### src/rtl/sync_fifo_pkg.sv
// sync_fifo_pkg: shared types and helpers for the sync_fifo_flags FIFO.
//   fifo_mode_e : read mode, FIFO_STD (registered dout) or FIFO_FWFT (head word on dout)
//   ptr_w()     : pointer width for a given depth, one extra bit to tell full from empty
package sync_fifo_pkg;
   typedef enum logic {FIFO_STD, FIFO_FWFT} fifo_mode_e;
   function automatic int ptr_w(input int depth);
      return $clog2(depth) + 1;
   endfunction
endpackage

### src/rtl/sync_fifo_ram.sv
// sync_fifo_ram: DEPTH x WIDTH register array, synchronous write, asynchronous read.
//   clk     : write clock
//   we_i    : write enable
//   waddr_i : write address
//   wdata_i : write data
//   raddr_i : read address
//   rdata_o : read data, combinational from raddr_i
module sync_fifo_ram #(
   parameter int DEPTH = 8,
   parameter int WIDTH = 64,
   parameter int AW = $clog2(DEPTH)
) (
   input  logic             clk,
   input  logic             we_i,
   input  logic [AW-1:0]    waddr_i,
   input  logic [WIDTH-1:0] wdata_i,
   input  logic [AW-1:0]    raddr_i,
   output logic [WIDTH-1:0] rdata_o
);
   logic [WIDTH-1:0] mem_q [DEPTH];
   always_ff @(posedge clk)
      if (we_i) mem_q[waddr_i] <= wdata_i;
   assign rdata_o = mem_q[raddr_i];
endmodule

### src/rtl/sync_fifo_flags.sv
// sync_fifo_flags: single-clock FIFO with occupancy count, threshold flags, FWFT mode and error reporting.
//   clk          : rising-edge clock
//   reset        : asynchronous active-low reset
//   wen/din      : write request and data
//   ren          : read request (pop acknowledge in FIFO_FWFT)
//   clr_err      : clears sticky error flags (only with SYNC_FIFO_ERR_STICKY_EN)
//   dout         : read data
//   full/empty, almost_full/almost_empty, count : status from the registered pointers
//   overflow/underflow : rejected write/read; 1-cycle pulse by default,
//                        sticky until clr_err when SYNC_FIFO_ERR_STICKY_EN is defined
module sync_fifo_flags
   import sync_fifo_pkg::*;
#(
   parameter int         DEPTH    = 8,
   parameter int         WIDTH    = 64,
   parameter fifo_mode_e MODE     = FIFO_STD,
   parameter int         AF_LEVEL = DEPTH - 2,
   parameter int         AE_LEVEL = 1
) (
   input  logic                     clk,
   input  logic                     reset,
   input  logic                     wen,
   input  logic [WIDTH-1:0]         din,
   input  logic                     ren,
   input  logic                     clr_err,
   output logic [WIDTH-1:0]         dout,
   output logic                     full,
   output logic                     empty,
   output logic                     almost_full,
   output logic                     almost_empty,
   output logic [$clog2(DEPTH):0]   count,
   output logic                     overflow,
   output logic                     underflow
);
   localparam int AW = $clog2(DEPTH);
   localparam int PW = ptr_w(DEPTH);
   logic [PW-1:0]    wr_q, wr_d, rd_q, rd_d;
   logic             ov_q, ov_d, uf_q, uf_d;
   logic             we, re;
   logic [WIDTH-1:0] rdata;
   // The extra pointer bit makes the modulo difference span 0..DEPTH.
   assign count        = wr_q - rd_q;
   assign full         = count == PW'(DEPTH);
   assign empty        = count == '0;
   assign almost_full  = count >= PW'(AF_LEVEL);
   assign almost_empty = count <= PW'(AE_LEVEL);
   assign we           = wen && !full;
   assign re           = ren && !empty;
   assign overflow     = ov_q;
   assign underflow    = uf_q;
   always_comb begin
      wr_d = wr_q + PW'(we);
      rd_d = rd_q + PW'(re);
`ifdef SYNC_FIFO_ERR_STICKY_EN
      ov_d = clr_err ? 1'b0 : ov_q | (wen && full);
      uf_d = clr_err ? 1'b0 : uf_q | (ren && empty);
`else
      ov_d = wen && full;
      uf_d = ren && empty;
`endif
   end
`ifndef SYNC_FIFO_ERR_STICKY_EN
   logic unused_clr_err;
   assign unused_clr_err = clr_err;
`endif
   always_ff @(posedge clk or negedge reset)
      if (!reset) begin
         wr_q <= '0;
         rd_q <= '0;
         ov_q <= 1'b0;
         uf_q <= 1'b0;
      end else begin
         wr_q <= wr_d;
         rd_q <= rd_d;
         ov_q <= ov_d;
         uf_q <= uf_d;
      end
   sync_fifo_ram #(.DEPTH(DEPTH), .WIDTH(WIDTH), .AW(AW)) u_ram (
      .clk     (clk),
      .we_i    (we),
      .waddr_i (wr_q[AW-1:0]),
      .wdata_i (din),
      .raddr_i (rd_q[AW-1:0]),
      .rdata_o (rdata)
   );
   if (MODE == FIFO_STD) begin : g_std
      logic [WIDTH-1:0] dout_q, dout_d;
      assign dout_d = re ? rdata : dout_q;
      always_ff @(posedge clk or negedge reset)
         if (!reset) dout_q <= '0;
         else dout_q <= dout_d;
      assign dout = dout_q;
   end else begin : g_fwft
      // Head word is exposed directly; storage behind an empty FIFO is stale, so force zero.
      assign dout = empty ? '0 : rdata;
   end
endmodule

### config.mk
export PLATFORM = ihp-sg13g2
export DESIGN_NAME = sync_fifo_flags
export DESIGN_NICKNAME = d
export VERILOG_FILES = /design/src/rtl/sync_fifo_pkg.sv /design/src/rtl/sync_fifo_ram.sv /design/src/rtl/sync_fifo_flags.sv
export SDC_FILE = /design/constraint.sdc
export NUM_CORES = 1
export LEC_CHECK = 0
export BUFFER_PORTS_ARGS = -buffer_cell sg13g2_buf_2
export CAP_MARGIN = 20
export CELL_PAD_IN_SITES_DETAIL_PLACEMENT = 2
export CELL_PAD_IN_SITES_GLOBAL_PLACEMENT = 2
export CORE_UTILIZATION = 45
export DETAILED_ROUTE_END_ITERATION = 6
export PLACE_DENSITY_LB_ADDON = 0.12
export SYNTH_ARGS = -nofsm -noshare
export SYNTH_HDL_FRONTEND = slang
export SYNTH_HIERARCHICAL = 1
export SYNTH_SLANG_ARGS = --single-unit
### constraint.sdc
create_clock -name clk -period 2 [get_ports clk]
set_clock_uncertainty 0.15 [all_clocks]
set_input_delay 0.1 -clock clk [delete_from_list [all_inputs] [get_ports clk]]
set_output_delay 0.1 -clock clk [all_outputs]
set_load 0.02 [all_outputs]
=== Word level (Yosys, flattened, before mapping) ===
Memories as Yosys holds them, arrays and structs flattened. A register that Yosys moved wholly into a read port is not among the register bits.
Cells that the tools add are included.
W data, S select, Z words.

* Memories kept: 1
* Register bits: 10
* Bits in writable memories: 512
* Word-level logic and storage cells: 21
* Input port bits: 69

* Reduce and logical (&&, ||, !) cells: 8
* Muxes and demuxes: 2
* Order comparisons: 2
* $add $sub $neg: 3
* Eq/ne operators: 1

{| class="wikitable"
|+ Memory list
! name !! words !! bits a word !! read ports !! clocked after Yosys merged registers in !! write ports !! RTL line !! text
|-
| u_ram.mem_q || 8 || 64 || 1 || 1 || 1 || sync_fifo_ram.sv:20 || <nowiki>logic [WIDTH-1:0] mem_q [DEPTH];</nowiki>
|}

{| class="wikitable"
|+ Operators with widths
! operator !! count
|-
| $add A4 B1 Y4 || 2
|-
| $eq A4 B4 Y1 const B || 1
|-
| $ge A4 B3 Y1 const B || 1
|-
| $le A4 B1 Y1 const B || 1
|-
| $logic_and A1 B1 Y1 || 4
|-
| $logic_not A4 Y1 || 1
|-
| $sub A4 B4 Y4 || 1
|-
| $logic_not A1 Y1 || 3
|-
| $mux W1 || 2
|}

=== Longest topological paths before layout ===
Gate-level depths: netlist (run 1).

* Depth in word-level cells: 6
* Gate-level depth with buffers: 11
* Mapped depth without buffers: 8

=== By module ===
The synthesis (run 1) kept the hierarchy.

{| class="wikitable"
|+ By module, submodules not included
! module !! seq. area each (um^2) !! area each (um^2) !! times used !! cells each
|-
| sync_fifo_ram || 25082.3 || 43632.7 || 1 || 1388
|-
| sync_fifo_flags || 3625.2 || 5914.9 || 1 || 225
|}

=== Least setup slack after synthesis (run 1) ===
OpenSTA, ideal clock, no wires.

* Path type: register to register
* From: register wr_q[1]
* To: memory u_ram.mem_q[0][0]
* Arrival time: 1.470 ns
* Clock period less this slack: 1.743 ns
* Path slack: 0.257 ns
* Required time: 1.728 ns
* Cell stages (with the launch flop): 12
* Setup time: 0.122 ns
* Buffers on the path: 3
* Cell sequence: dfrbpq_1 -> buf_1 -> inv_1 -> o21ai_1 -> a22oi_1 -> o21ai_1 -> inv_1 -> nand2b_2 -> nand2b_2 -> buf_16 -> buf_16 -> mux2_1

* Word-level cells in the longest chain between the ends: 6

{| class="wikitable"
|+ Ends and longest elaborated chain
! item !! RTL line !! text
|-
| start: declaration || sync_fifo_flags.sv:37 || <nowiki>logic [PW-1:0] wr_q, wr_d, rd_q, rd_d;</nowiki>
|-
| start signal: assignment || sync_fifo_flags.sv:73 || <nowiki>wr_q <= wr_d;</nowiki>
|-
| $sub A4 B4 Y4 || sync_fifo_flags.sv:42 || <nowiki>assign count = wr_q - rd_q;</nowiki>
|-
| $eq A4 B4 Y1 || sync_fifo_flags.sv:43 || <nowiki>assign full = count == PW'(DEPTH);</nowiki>
|-
| $logic_not A1 Y1 || sync_fifo_flags.sv:47 || <nowiki>assign we = wen && !full;</nowiki>
|-
| $logic_and A1 B1 Y1 || sync_fifo_flags.sv:47 ||
|-
| via we || sync_fifo_flags.sv:39 || <nowiki>logic we, re;</nowiki>
|-
| $mux W1 || sync_fifo_ram.sv:22 || <nowiki>if (we_i) mem_q[waddr_i] <= wdata_i;</nowiki>
|-
| $mux W1 (not written as such) || sync_fifo_ram.sv:22 ||
|-
| end: declaration || sync_fifo_ram.sv:20 ||
|}

The timed path passes the listed nets, and every way through them passes these cells.

=== Worst setup path after layout (run 1) ===
* From: register rd_q[2]
* To: register g_std.dout_q[60], in the netlist dout[60] (read register of u_ram.mem_q)

* Word-level cells in the longest chain between the ends: 4

{| class="wikitable"
|+ Ends and longest elaborated chain
! item !! RTL line !! text
|-
| start: declaration || sync_fifo_flags.sv:37 ||
|-
| start signal: assignment || sync_fifo_flags.sv:74 || <nowiki>rd_q <= rd_d;</nowiki>
|-
| $sub A4 B4 Y4 || sync_fifo_flags.sv:42 ||
|-
| $logic_not A4 Y1 || sync_fifo_flags.sv:44 || <nowiki>assign empty = count == '0;</nowiki>
|-
| $logic_not A1 Y1 || sync_fifo_flags.sv:48 || <nowiki>assign re = ren && !empty;</nowiki>
|-
| $logic_and A1 B1 Y1 || sync_fifo_flags.sv:48 ||
|-
| end: declaration || sync_fifo_flags.sv:87 || <nowiki>logic [WIDTH-1:0] dout_q, dout_d;</nowiki>
|}

Parallel ways exist; a longest one is shown, timed or not.

==> flow_summary.yaml, run 1 <==
yosys:
  netlist_area_mm2: 0.04955
  post_synth.cell_area_avg_um2: 30.72
  synthTopCellsByArea: "sg13g2_dfrbpq_1, sg13g2_mux2_1, sg13g2_mux4_1"
  synth_ff_type: "sg13g2_dfrbpq_1"
  seq_area_frac_synth_pct: 57.94
  yosysWarnings: 4
  ys_ff_latch: 586
  synth_common_cells: "sg13g2_mux2_1, sg13g2_dfrbpq_1, sg13g2_mux4_1, sg13g2_buf_1, sg13g2_buf_8"
  yosys.area.top_type_share_pct: 57.94
  yosys.cell_count.top_type: "sg13g2_mux2_1"
  synth_top_cell_by_area: "sg13g2_dfrbpq_1"
  synthDistinctLibCells: 31
  synthCells: 1613
critical_path:
  worst_path_required_time_ns: 2.07
  crit_type: "flop to flop"
  timing.reg2reg.setup_slack_ns: 0.14
  crit_path_start_kind: "flop"
  end_kind: "flop"
  crit_path_start: "rd_q[2]"
  cp.arrival_ns: 1.93
  cp_max_fo: 8
  reg2reg_from: "rd_q[2]"
  crit_end: "dout[60]"
  reg_to_reg_critical_path_endpoint: "dout[60]"
  reg2reg_depth: 7
job:
  max_cap_violations: 0
clock_network:
  tritoncts.num_buffers: 91
  htreeDepth: 4
  cts.reportedPaths.clkPinSlew_ns: 0.02
  cell_at_the_root_of_the_clock_tree: "sg13g2_buf_16"
  tritoncts_clock_tree: "done"
  insertion_delay_to_the_later_sink_of_the_worst_skew_pair_ns: 0.34
  cts.sink_count: 586
  clock_path_buffers: 3
cells_and_area:
  area_of_combinational_cells_with_multiple_inputs_mm2: 0.01744
  num-fill-cells: 5807
  fin_util_pct: 54.11
  layout.area.seq_mm2: 0.02871
  antenna_cells: 0
  final_cell_area_mm2: 0.05894
  post_synthesis_to_final_layout_area_growth_pct: 18.95
  layout-drive-gt1-share_pct: 14.60
  finish.net_count: 2530
placement:
  io_buffer_count: 141
  place_worst_setup_slack_ns: -0.04995
  dp_hpwl_um: 66150
  dpl_cell_area_mm2: 0.05316
  place_congestion: 0.4754
power:
  power_frac_comb_pct: 29.0
  netSwitchingFraction_pct: 21.99
  internal-power_w: 0.04041
  sequential_share_of_power_pct: 50.4
  ir_drop_v: 0.03901
  power_leakage_nw: 3558
  netSwitchingPower_w: 0.01139
  power_density_mw_per_mm2: 879.0
  p_clk_share_pct: 20.6
status:
  violations: "fanout limit"
  outcome: "complete, but fails checks"
sta:
  post_route_clock_period_utilization_pct: 93.24
  final_hold_viol_count: 0
  hold-worst-slack_ns: 0.1641
  layout_setup_ws_ns: 0.1352
  timing_max_transition_violations_final: 0
  finalWorstPathRequiredPeriod_ns: 1.865
  maxClockFrequency_mhz: 536.2
  tns_ns: 0
  worst_slew_pin_slew_ns: 0.4568
  drv_fanout: 1
  final-setup-viol-count: 0
  slew-limit-headroom_pct: 81.78
die:
  coreArea_mm2: 0.1089
  row_count: 87
  dieArea_mm2: 0.1346
  nWellTaps: 0
  die_w_um: 366.8
  die-height_um: 366.8
  ios: 143
  floorplan.initialDensity_pct: 45.49
drt:
  routedWlPerCell_um: 36.75
  drt-vias-per-instance: 5.940
  drt_pass1_iterations: 4
  route.antenna.remaining_nets: 0
  routed_wirelength_um: 90630
  drt_iter0_markers: 465
  total_via_count_in_the_routed_design: 14649
  drc_errors: 0
grt:
  globalRouteTotalUtil_pct: 8.841
  grt-ovfl-total: 0
  first_global_vias: 17412
  grt_antenna_before_repair: 0
  first_pass_grt_wire_length_um: 137300
  largest_net_degree_at_the_start_of_global_routing: 17
min_path:
  timing.hold.worst.class: "flop to flop"
-- cells in the final DEF, fill, tap and decap left out, types with 6 or more instances in the layout --
| master | Yosys | final |
|---|---|---|
| sg13g2_a21oi_1 | 9 | 9 |
| sg13g2_and2_1 | 6 | 6 |
| sg13g2_buf_1 | 71 | 103 |
| sg13g2_buf_16 | 37 | 98 |
| sg13g2_buf_2 | 4 | 183 |
| sg13g2_buf_4 | 14 | 29 |
| sg13g2_buf_8 | 41 | 29 |
| sg13g2_dfrbpq_1 | 586 | 585 |
| sg13g2_dlygate4sd3_1 | 0 | 67 |
| sg13g2_mux2_1 | 638 | 638 |
| sg13g2_mux4_1 | 128 | 128 |
| sg13g2_nor2_1 | 7 | 7 |
| sg13g2_nor2_2 | 6 | 6 |
| sg13g2_o21ai_1 | 10 | 10 |
| sg13g2_tiehi | 1 | 512 |
| sg13g2_xnor2_1 | 13 | 13 |
-- registers in the layout (all words and copies together), names as in the netlist --
signal / flops
rd_q: 4
overflow: 1
wr_q: 4
u_ram/mem_q: 512
dout: 64
underflow: 1
-- worst min path at each step --
| stage | slack (ns) | depth (start not counted) | end | startpoint |
|---|---|---|---|---|
| 5_1_grt | 0.15 | 3 | overflow | wen |
| 3_5_place_dp | 0.16 | 1 | dout[17] | dout[17] |
| 2_1_floorplan | 0.04 | 1 | overflow | wen |
| 3_3_place_gp | 0.16 | 1 | dout[0] | dout[0] |
| 4_1_cts | 0.15 | 3 | underflow | ren |
| 6_report | 0.16 | 1 | dout[52] | dout[52] |
-- critical path, cell delays in order, from the launching register on --
cell and delay [ns]:
sg13g2_dfrbpq_1 0.21, sg13g2_buf_4 0.15, sg13g2_buf_2 0.19, sg13g2_buf_1 0.16, sg13g2_buf_1 0.31, sg13g2_mux4_1 0.31, sg13g2_mux2_1 0.14, sg13g2_mux2_1 0.12
-- cell type report --
cell class,instances,area share (%)
Inverter,4,0.04002
Tie cell,512,6.305
Timing Repair Buffer,411,7.816
Multi-Input combinational cell,855,29.58
Sequential cell,586,48.71
Clock buffer,98,7.542
-- cells by family (layout without fill, tap and decap cells) --
group | after synthesis | count (layout) | synth area share [%]
xor+xnor | 15 | 15 | 0.4394
buf+inv | 171 | 513 | 6.906
flops | 586 | 586 | 57.94
mux | 770 | 770 | 33.37
simple gates | 47 | 47 | 0.8862
compound gates | 23 | 23 | 0.4466
other cells | 1 | 512 | 0.01465
-- metal layers --
layer,GRT usage [%],wire [um],vias up
Metal1,-,-,7747
Metal2,21.47,50130,6854
Metal3,14.49,40150,48
Metal4,0,353,0
Metal5,0,0,-
-- power groups by stage --
stage	registers [W]	clock network (W)	logic, W
after detailed placement	0.0263	0	0.0149
after floorplan	0.0258	0	0.0120
final	0.0261	0.0107	0.0150
after global placement	0.0260	0	0.0147
after global routing	0.0266	0.0113	0.0162
after CTS	0.0262	0.0108	0.0152
-- stage by stage --
stage / instances / power, W
finish: 2466 / 0.05180
global route: 2466 / 0.05410
CTS: 2461 / 0.05220
detailed placement: 2296 / 0.04124
global placement: 2296 / 0.04068
floorplan: 2124 / 0.03782
-- timing repair --
| item | in CTS | in global routing |
|---|---|---|
| pin swaps | 1 | 4 |
| setup endpoints to repair | 45 | 474 |
| resized for setup | 11 | 34 |
| setup buffers | 0 | 5 |
| hold endpoints to repair | 522 | 0 |
| hold buffers | 67 | 0 |
Note: power is estimated with default switching activity, not from simulation.
==> inputs of run 2 (changes only) <==
CORE_ASPECT_RATIO = 1.5   (was default)
==> run 2 against run 1 <==
The flow still finishes with violations (fanout limit). Sequential power about the same. Flip-flop and latch count unchanged. Via count up 0.10%. Combinational power about the same. Critical path type unchanged. Critical endpoint is now u_ram/mem_q[0][18]. Largest power group unchanged.
==> flow_summary.yaml, run 2 (synthesized netlist as in run 1, its figures left out) <==
critical_path:
  reg_to_reg_critical_path_endpoint: "u_ram/mem_q[0][18]"
  crit_type: "flop to flop"
  reg2reg_depth: 10
  end_kind: "flop"
  worst_path_required_time_ns: 2.06
  cp.arrival_ns: 1.99
  timing.reg2reg.setup_slack_ns: 0.07
  reg2reg_from: "wr_q[1]"
  cp_max_fo: 8
  crit_path_start_kind: "flop"
drt:
  routed_wirelength_um: 92980
  maxUsedRoutingLayer: "Metal4"
  drc_errors: 0
  total_via_count_in_the_routed_design: 14664
  dr_wl_metal4_um: 471
  drt-vias-per-instance: 5.978
  drt_pass1_iterations: 4
  wl_metal2_um: 53630
  route.antenna.remaining_nets: 0
  routedWlPerCell_um: 37.90
  wl_metal3_um: 38870
  drt_iter0_markers: 485
sta:
  finalWorstPathRequiredPeriod_ns: 1.934
  worst_slew_pin_slew_ns: 0.4308
  timing_max_transition_violations_final: 0
  maxClockFrequency_mhz: 517.1
  slew-limit-headroom_pct: 82.82
  hold-worst-slack_ns: 0.04530
  drv_fanout: 1
  final_hold_viol_count: 0
  post_route_clock_period_utilization_pct: 96.69
  final-setup-viol-count: 0
die:
  die_w_um: 305.9
  ios: 143
  coreArea_mm2: 0.1093
  floorplan.initialDensity_pct: 45.33
  dieArea_mm2: 0.1350
  row_count: 107
  nWellTaps: 0
  die-height_um: 441.4
clock_network:
  cts.reportedPaths.clkPinSlew_ns: 0.03
  insertion_delay_to_the_later_sink_of_the_worst_skew_pair_ns: 0.33
  htreeDepth: 4
  cts.sink_count: 586
  cell_at_the_root_of_the_clock_tree: "sg13g2_buf_16"
  clock_path_buffers: 3
  tritoncts.num_buffers: 91
  tritoncts_clock_tree: "done"
cells_and_area:
  fin_util_pct: 53.76
  largest_register_ffs: 512
  post_synthesis_to_final_layout_area_growth_pct: 18.60
  max_flop_register: "u_ram/mem_q"
  layout.cells.most_common: "sg13g2_mux2_1"
  layout.cells.most_common_list: "sg13g2_mux2_1, sg13g2_dfrbpq_1, sg13g2_tiehi"
  finish.net_count: 2517
  final_cell_area_mm2: 0.05876
  antenna_cells: 0
  layout-drive-gt1-share_pct: 15.17
  num-fill-cells: 5852
grt:
  first_pass_grt_wire_length_um: 139900
  largest_net_degree_at_the_start_of_global_routing: 17
  globalRouteTotalUtil_pct: 8.972
  grt-ovfl-total: 0
  grt_antenna_before_repair: 0
  first_global_vias: 17113
status:
  violations: "fanout limit"
  outcome: "complete, but fails checks"
min_path:
  timing.hold.worst.class: "input port to asynchronous set/reset pin"
placement:
  dpl_cell_area_mm2: 0.05309
  dp_hpwl_um: 67720
  io_buffer_count: 141
  place_congestion: 0.4909
power:
  power_leakage_nw: 3589
  ir_drop_v: 0.01396
  power_density_mw_per_mm2: 882.9
job:
  max_cap_violations: 0
run 2: layout make-up:
type	instances	area [um2]	share of cell area (%)
inverters	4	25.40	0.04323
tie cells	512	3716	6.324
repair buffers	398	4429	7.537
flip-flops and latches	586	28710	48.86
multi-input cells	855	17440	29.67
clock buffers	98	4445	7.565
run 2: what timing repair did:
| action | 4_1_cts | 5_1_grt |
|---|---|---|
| setup buffers | 0 | 6 |
| endpoints found under the hold margin | 521 | 0 |
| resized for setup | 6 | 25 |
| setup endpoints to repair | 26 | 419 |
| hold buffers | 66 | 0 |
| pin swaps | 1 | 4 |
run 2: worst max path at each step:
stage | slack [ns] | cells after the start | start | end
2_1_floorplan | 0.26 | 11 | wr_q[1] | u_ram/mem_q[0][0]
3_3_place_gp | 0.03 | 10 | rd_q[0] | u_ram/mem_q[0][30]
3_5_place_dp | -0.04 | 9 | rd_q[2] | u_ram/mem_q[0][30]
4_1_cts | 0.03 | 7 | rd_q[0] | almost_full
5_1_grt | -0.02 | 10 | wr_q[0] | u_ram/mem_q[7][53]
6_report | 0.07 | 10 | wr_q[1] | u_ram/mem_q[0][18]
run 2: power breakdown:
group	switching, W	internal (W)
registers	0.00210	0.0241
logic	0.00584	0.00919
clock network	0.00357	0.00711
run 2: worst max-delay path, cell delays in order, from the launching register on:
cell             delay, ns
sg13g2_dfrbpq_1       0.26
sg13g2_inv_1          0.14
sg13g2_o21ai_1        0.18
sg13g2_a22oi_1        0.11
sg13g2_o21ai_1        0.19
sg13g2_inv_2          0.09
sg13g2_nand2b_2       0.08
sg13g2_nand2b_2       0.12
sg13g2_buf_4          0.15
sg13g2_buf_4          0.16
sg13g2_mux2_1         0.17
run 2: routing by layer:
layer	global-route usage, %	vias to the layer above
Metal1	-	7715
Metal5	0	-
Metal4	0	0
Metal3	13.57	58
Metal2	23.20	6891
run 2: stage by stage:
| step | total power, W | setup slack, ns | TNS, ns | std cells |
|---|---|---|---|---|
| final | 0.05188 | 0.06614 | 0 | 2453 |
| after global routing | 0.05412 | -0.01573 | -0.2115 | 2453 |
| after CTS | 0.05225 | 0.02610 | 0 | 2447 |
| after detailed placement | 0.04132 | -0.03615 | -0.2108 | 2283 |
| after global placement | 0.04076 | 0.02632 | 0 | 2283 |
| after floorplan | 0.03782 | 0.2574 | 0 | 2124 |
==> inputs of run 3 (changes only) <==
CORE_UTILIZATION = 34   (was 45)
==> run 3 against run 2 <==
The run still ends with fanout limit unresolved. First-iteration DRC count is 11% lower. Core utilization shrank 13 points. Wire length increased by 0.86%. Via count shrank 1.8%. Hold slack better by 0.12 ns. Clock power barely moved. Total power is 0.16% higher. Non-clock buffer count rose by 8. Maximum frequency increased by 3.5%. Cell count is 0.33% higher. Combinational power about the same. Largest power group unchanged.
==> flow_summary.yaml, run 3 (synthesized netlist as in run 1, its figures left out) <==
sta:
  worst_slew_pin_slew_ns: 0.4814
  final-setup-viol-count: 0
  timing_max_transition_violations_final: 0
  slew-limit-headroom_pct: 80.80
  drv_fanout: 1
  post_route_clock_period_utilization_pct: 93.38
  tns_ns: 0
  finalWorstPathRequiredPeriod_ns: 1.868
  hold-worst-slack_ns: 0.1626
  final_hold_viol_count: 0
  maxClockFrequency_mhz: 535.4
power:
  power_density_mw_per_mm2: 877.6
  p_clk_share_pct: 20.7
  power_leakage_nw: 5755
  internal-power_w: 0.04055
  sequential_share_of_power_pct: 50.1
  netSwitchingFraction_pct: 21.96
  ir_drop_v: 0.01088
  netSwitchingPower_w: 0.01141
  power_frac_comb_pct: 29.1
die:
  die_w_um: 346.7
  row_count: 123
  die-height_um: 502.5
  ios: 143
  coreArea_mm2: 0.1446
  floorplan.initialDensity_pct: 34.26
  dieArea_mm2: 0.1742
  nWellTaps: 0
drt:
  route.antenna.remaining_nets: 0
  routedWlPerCell_um: 38.11
  drt_pass1_iterations: 4
  routed_wirelength_um: 93780
  drt-vias-per-instance: 5.852
  drt_iter0_markers: 431
  total_via_count_in_the_routed_design: 14403
  drc_errors: 0
status:
  outcome: "complete, but fails checks"
  violations: "fanout limit"
critical_path:
  reg2reg_from: "rd_q[0]"
  timing.reg2reg.setup_slack_ns: 0.13
  reg2reg_depth: 11
  cp_cell_sequence: "nor2b_2 -> o21ai_1 -> a22oi_1 -> o21ai_1 -> buf_2 -> inv_1 -> nand2_2 -> nor2_2 -> buf_4 -> buf_4 -> mux2_1"
  reg_to_reg_critical_path_endpoint: "u_ram/mem_q[3][7]"
  worst_path_required_time_ns: 2.08
  crit_type: "flop to flop"
  cp_slowest_cell: "sg13g2_dfrbpq_2"
  cp.arrival_ns: 1.94
  end_kind: "flop"
  crit_path_start_kind: "flop"
  critical-path-max-stage-delay_ns: 0.20
  cp_max_fo: 8
clock_network:
  cts.sink_count: 586
  tritoncts_clock_tree: "done"
  cell_at_the_root_of_the_clock_tree: "sg13g2_buf_16"
  insertion_delay_to_the_later_sink_of_the_worst_skew_pair_ns: 0.35
  cts.reportedPaths.clkPinSlew_ns: 0.02
  htreeDepth: 4
  tritoncts.num_buffers: 91
  clock_path_buffers: 3
placement:
  dp_hpwl_um: 68800
  io_buffer_count: 141
  place_congestion: 0.4786
  placed_cells: 2291
cells_and_area:
  layout.cells.most_common_list: "sg13g2_mux2_1, sg13g2_dfrbpq_1, sg13g2_tiehi"
  max_flop_register: "u_ram/mem_q"
  layout-drive-gt1-share_pct: 15.48
  largest_register_ffs: 512
  post_synthesis_to_final_layout_area_growth_pct: 19.51
  finish.net_count: 2525
  layoutNonFillerInstCount: 2461
  antenna_cells: 0
  layout.cells.most_common: "sg13g2_mux2_1"
grt:
  grt-ovfl-total: 0
  first_pass_grt_wire_length_um: 140700
  globalRouteTotalUtil_pct: 7.094
  largest_net_degree_at_the_start_of_global_routing: 17
  first_global_vias: 17306
  grt_antenna_before_repair: 1
min_path:
  timing.hold.worst.class: "flop to flop"
  number_of_stages_on_the_worst_hold_path: 1
  worst_hold_startpoint: "dout[39]"
  min_delay_worst_endpoint: "dout[39]"
job:
  max_cap_violations: 0
[run 3: cell types whose count changed in the layout (fill, tap and decap cells not counted), sizes merged]
cell	previous run	this run
dlygate4sd3	66	67
buf	430	437
[run 3: power groups by stage]
stage                     logic (W)  registers (W)  clock network [W]
after floorplan              0.0120         0.0258                  0
final                        0.0151         0.0261             0.0108
after CTS                    0.0155         0.0261             0.0110
after global routing         0.0165         0.0266             0.0114
after global placement       0.0151         0.0260                  0
after detailed placement     0.0153         0.0263                  0
[run 3: routing by layer]
metal	GRT usage (%)	vias to the layer above	routed length [um]
Metal1	-	7733	-
Metal2	17.75	6652	53050
Metal3	11.25	18	40680
Metal4	0	0	47
Metal5	0	-	0
[run 3: critical path: cells and delay by family, from the launching register on]
kind                   cells  cell delay [ns]
buffers and inverters      4             0.51
AND/OR/NAND/NOR            3             0.36
AO/OA/AOI/OAI              3             0.34
flip-flops                 1             0.20
multiplexers               1             0.18
[run 3: worst max path at each step]
stage,from,to,slack [ns],cells after the start
after floorplan,wr_q[1],u_ram/mem_q[0][0],0.26,11
after global placement,wr_q[1],u_ram/mem_q[1][51],-0.03,10
after detailed placement,rd_q[1],dout[56],-0.02,7
after CTS,rd_q[0],dout[63],0.02,5
after global routing,rd_q[0],u_ram/mem_q[5][6],-0.03,11
final,rd_q[0],u_ram/mem_q[3][7],0.13,11
[run 3: layout make-up]
type / count / area [um2]
tie: 512 / 3716
fill: 8691 / 85400
inverter: 4 / 21.77
multi-input combinational: 855 / 17420
clock buffer: 98 / 4445
sequential: 586 / 28710
timing repair buffer: 406 / 4897
[run 3: metrics by stage]
stage | instance area, um2 | setup WS (ns) | util [%] | total power, W
floorplan | 53260 | 0.2574 | - | 0.03782
global placement | 53570 | -0.02834 | 37.04 | 0.04118
detailed placement | 53570 | -0.01576 | 37.04 | 0.04155
CTS | 59120 | 0.02262 | 40.88 | 0.05262
global route | 59210 | -0.03239 | 40.95 | 0.05449
finish | 59210 | 0.1323 | 40.95 | 0.05196
[run 3: repair_timing]
item | in CTS | in global routing
endpoints found under the setup margin | 16 | 373
setup buffers | 1 | 4
pin swaps | 1 | 5
hold endpoints to repair | 530 | 0
resized for setup | 1 | 19
hold buffers | 67 | 0
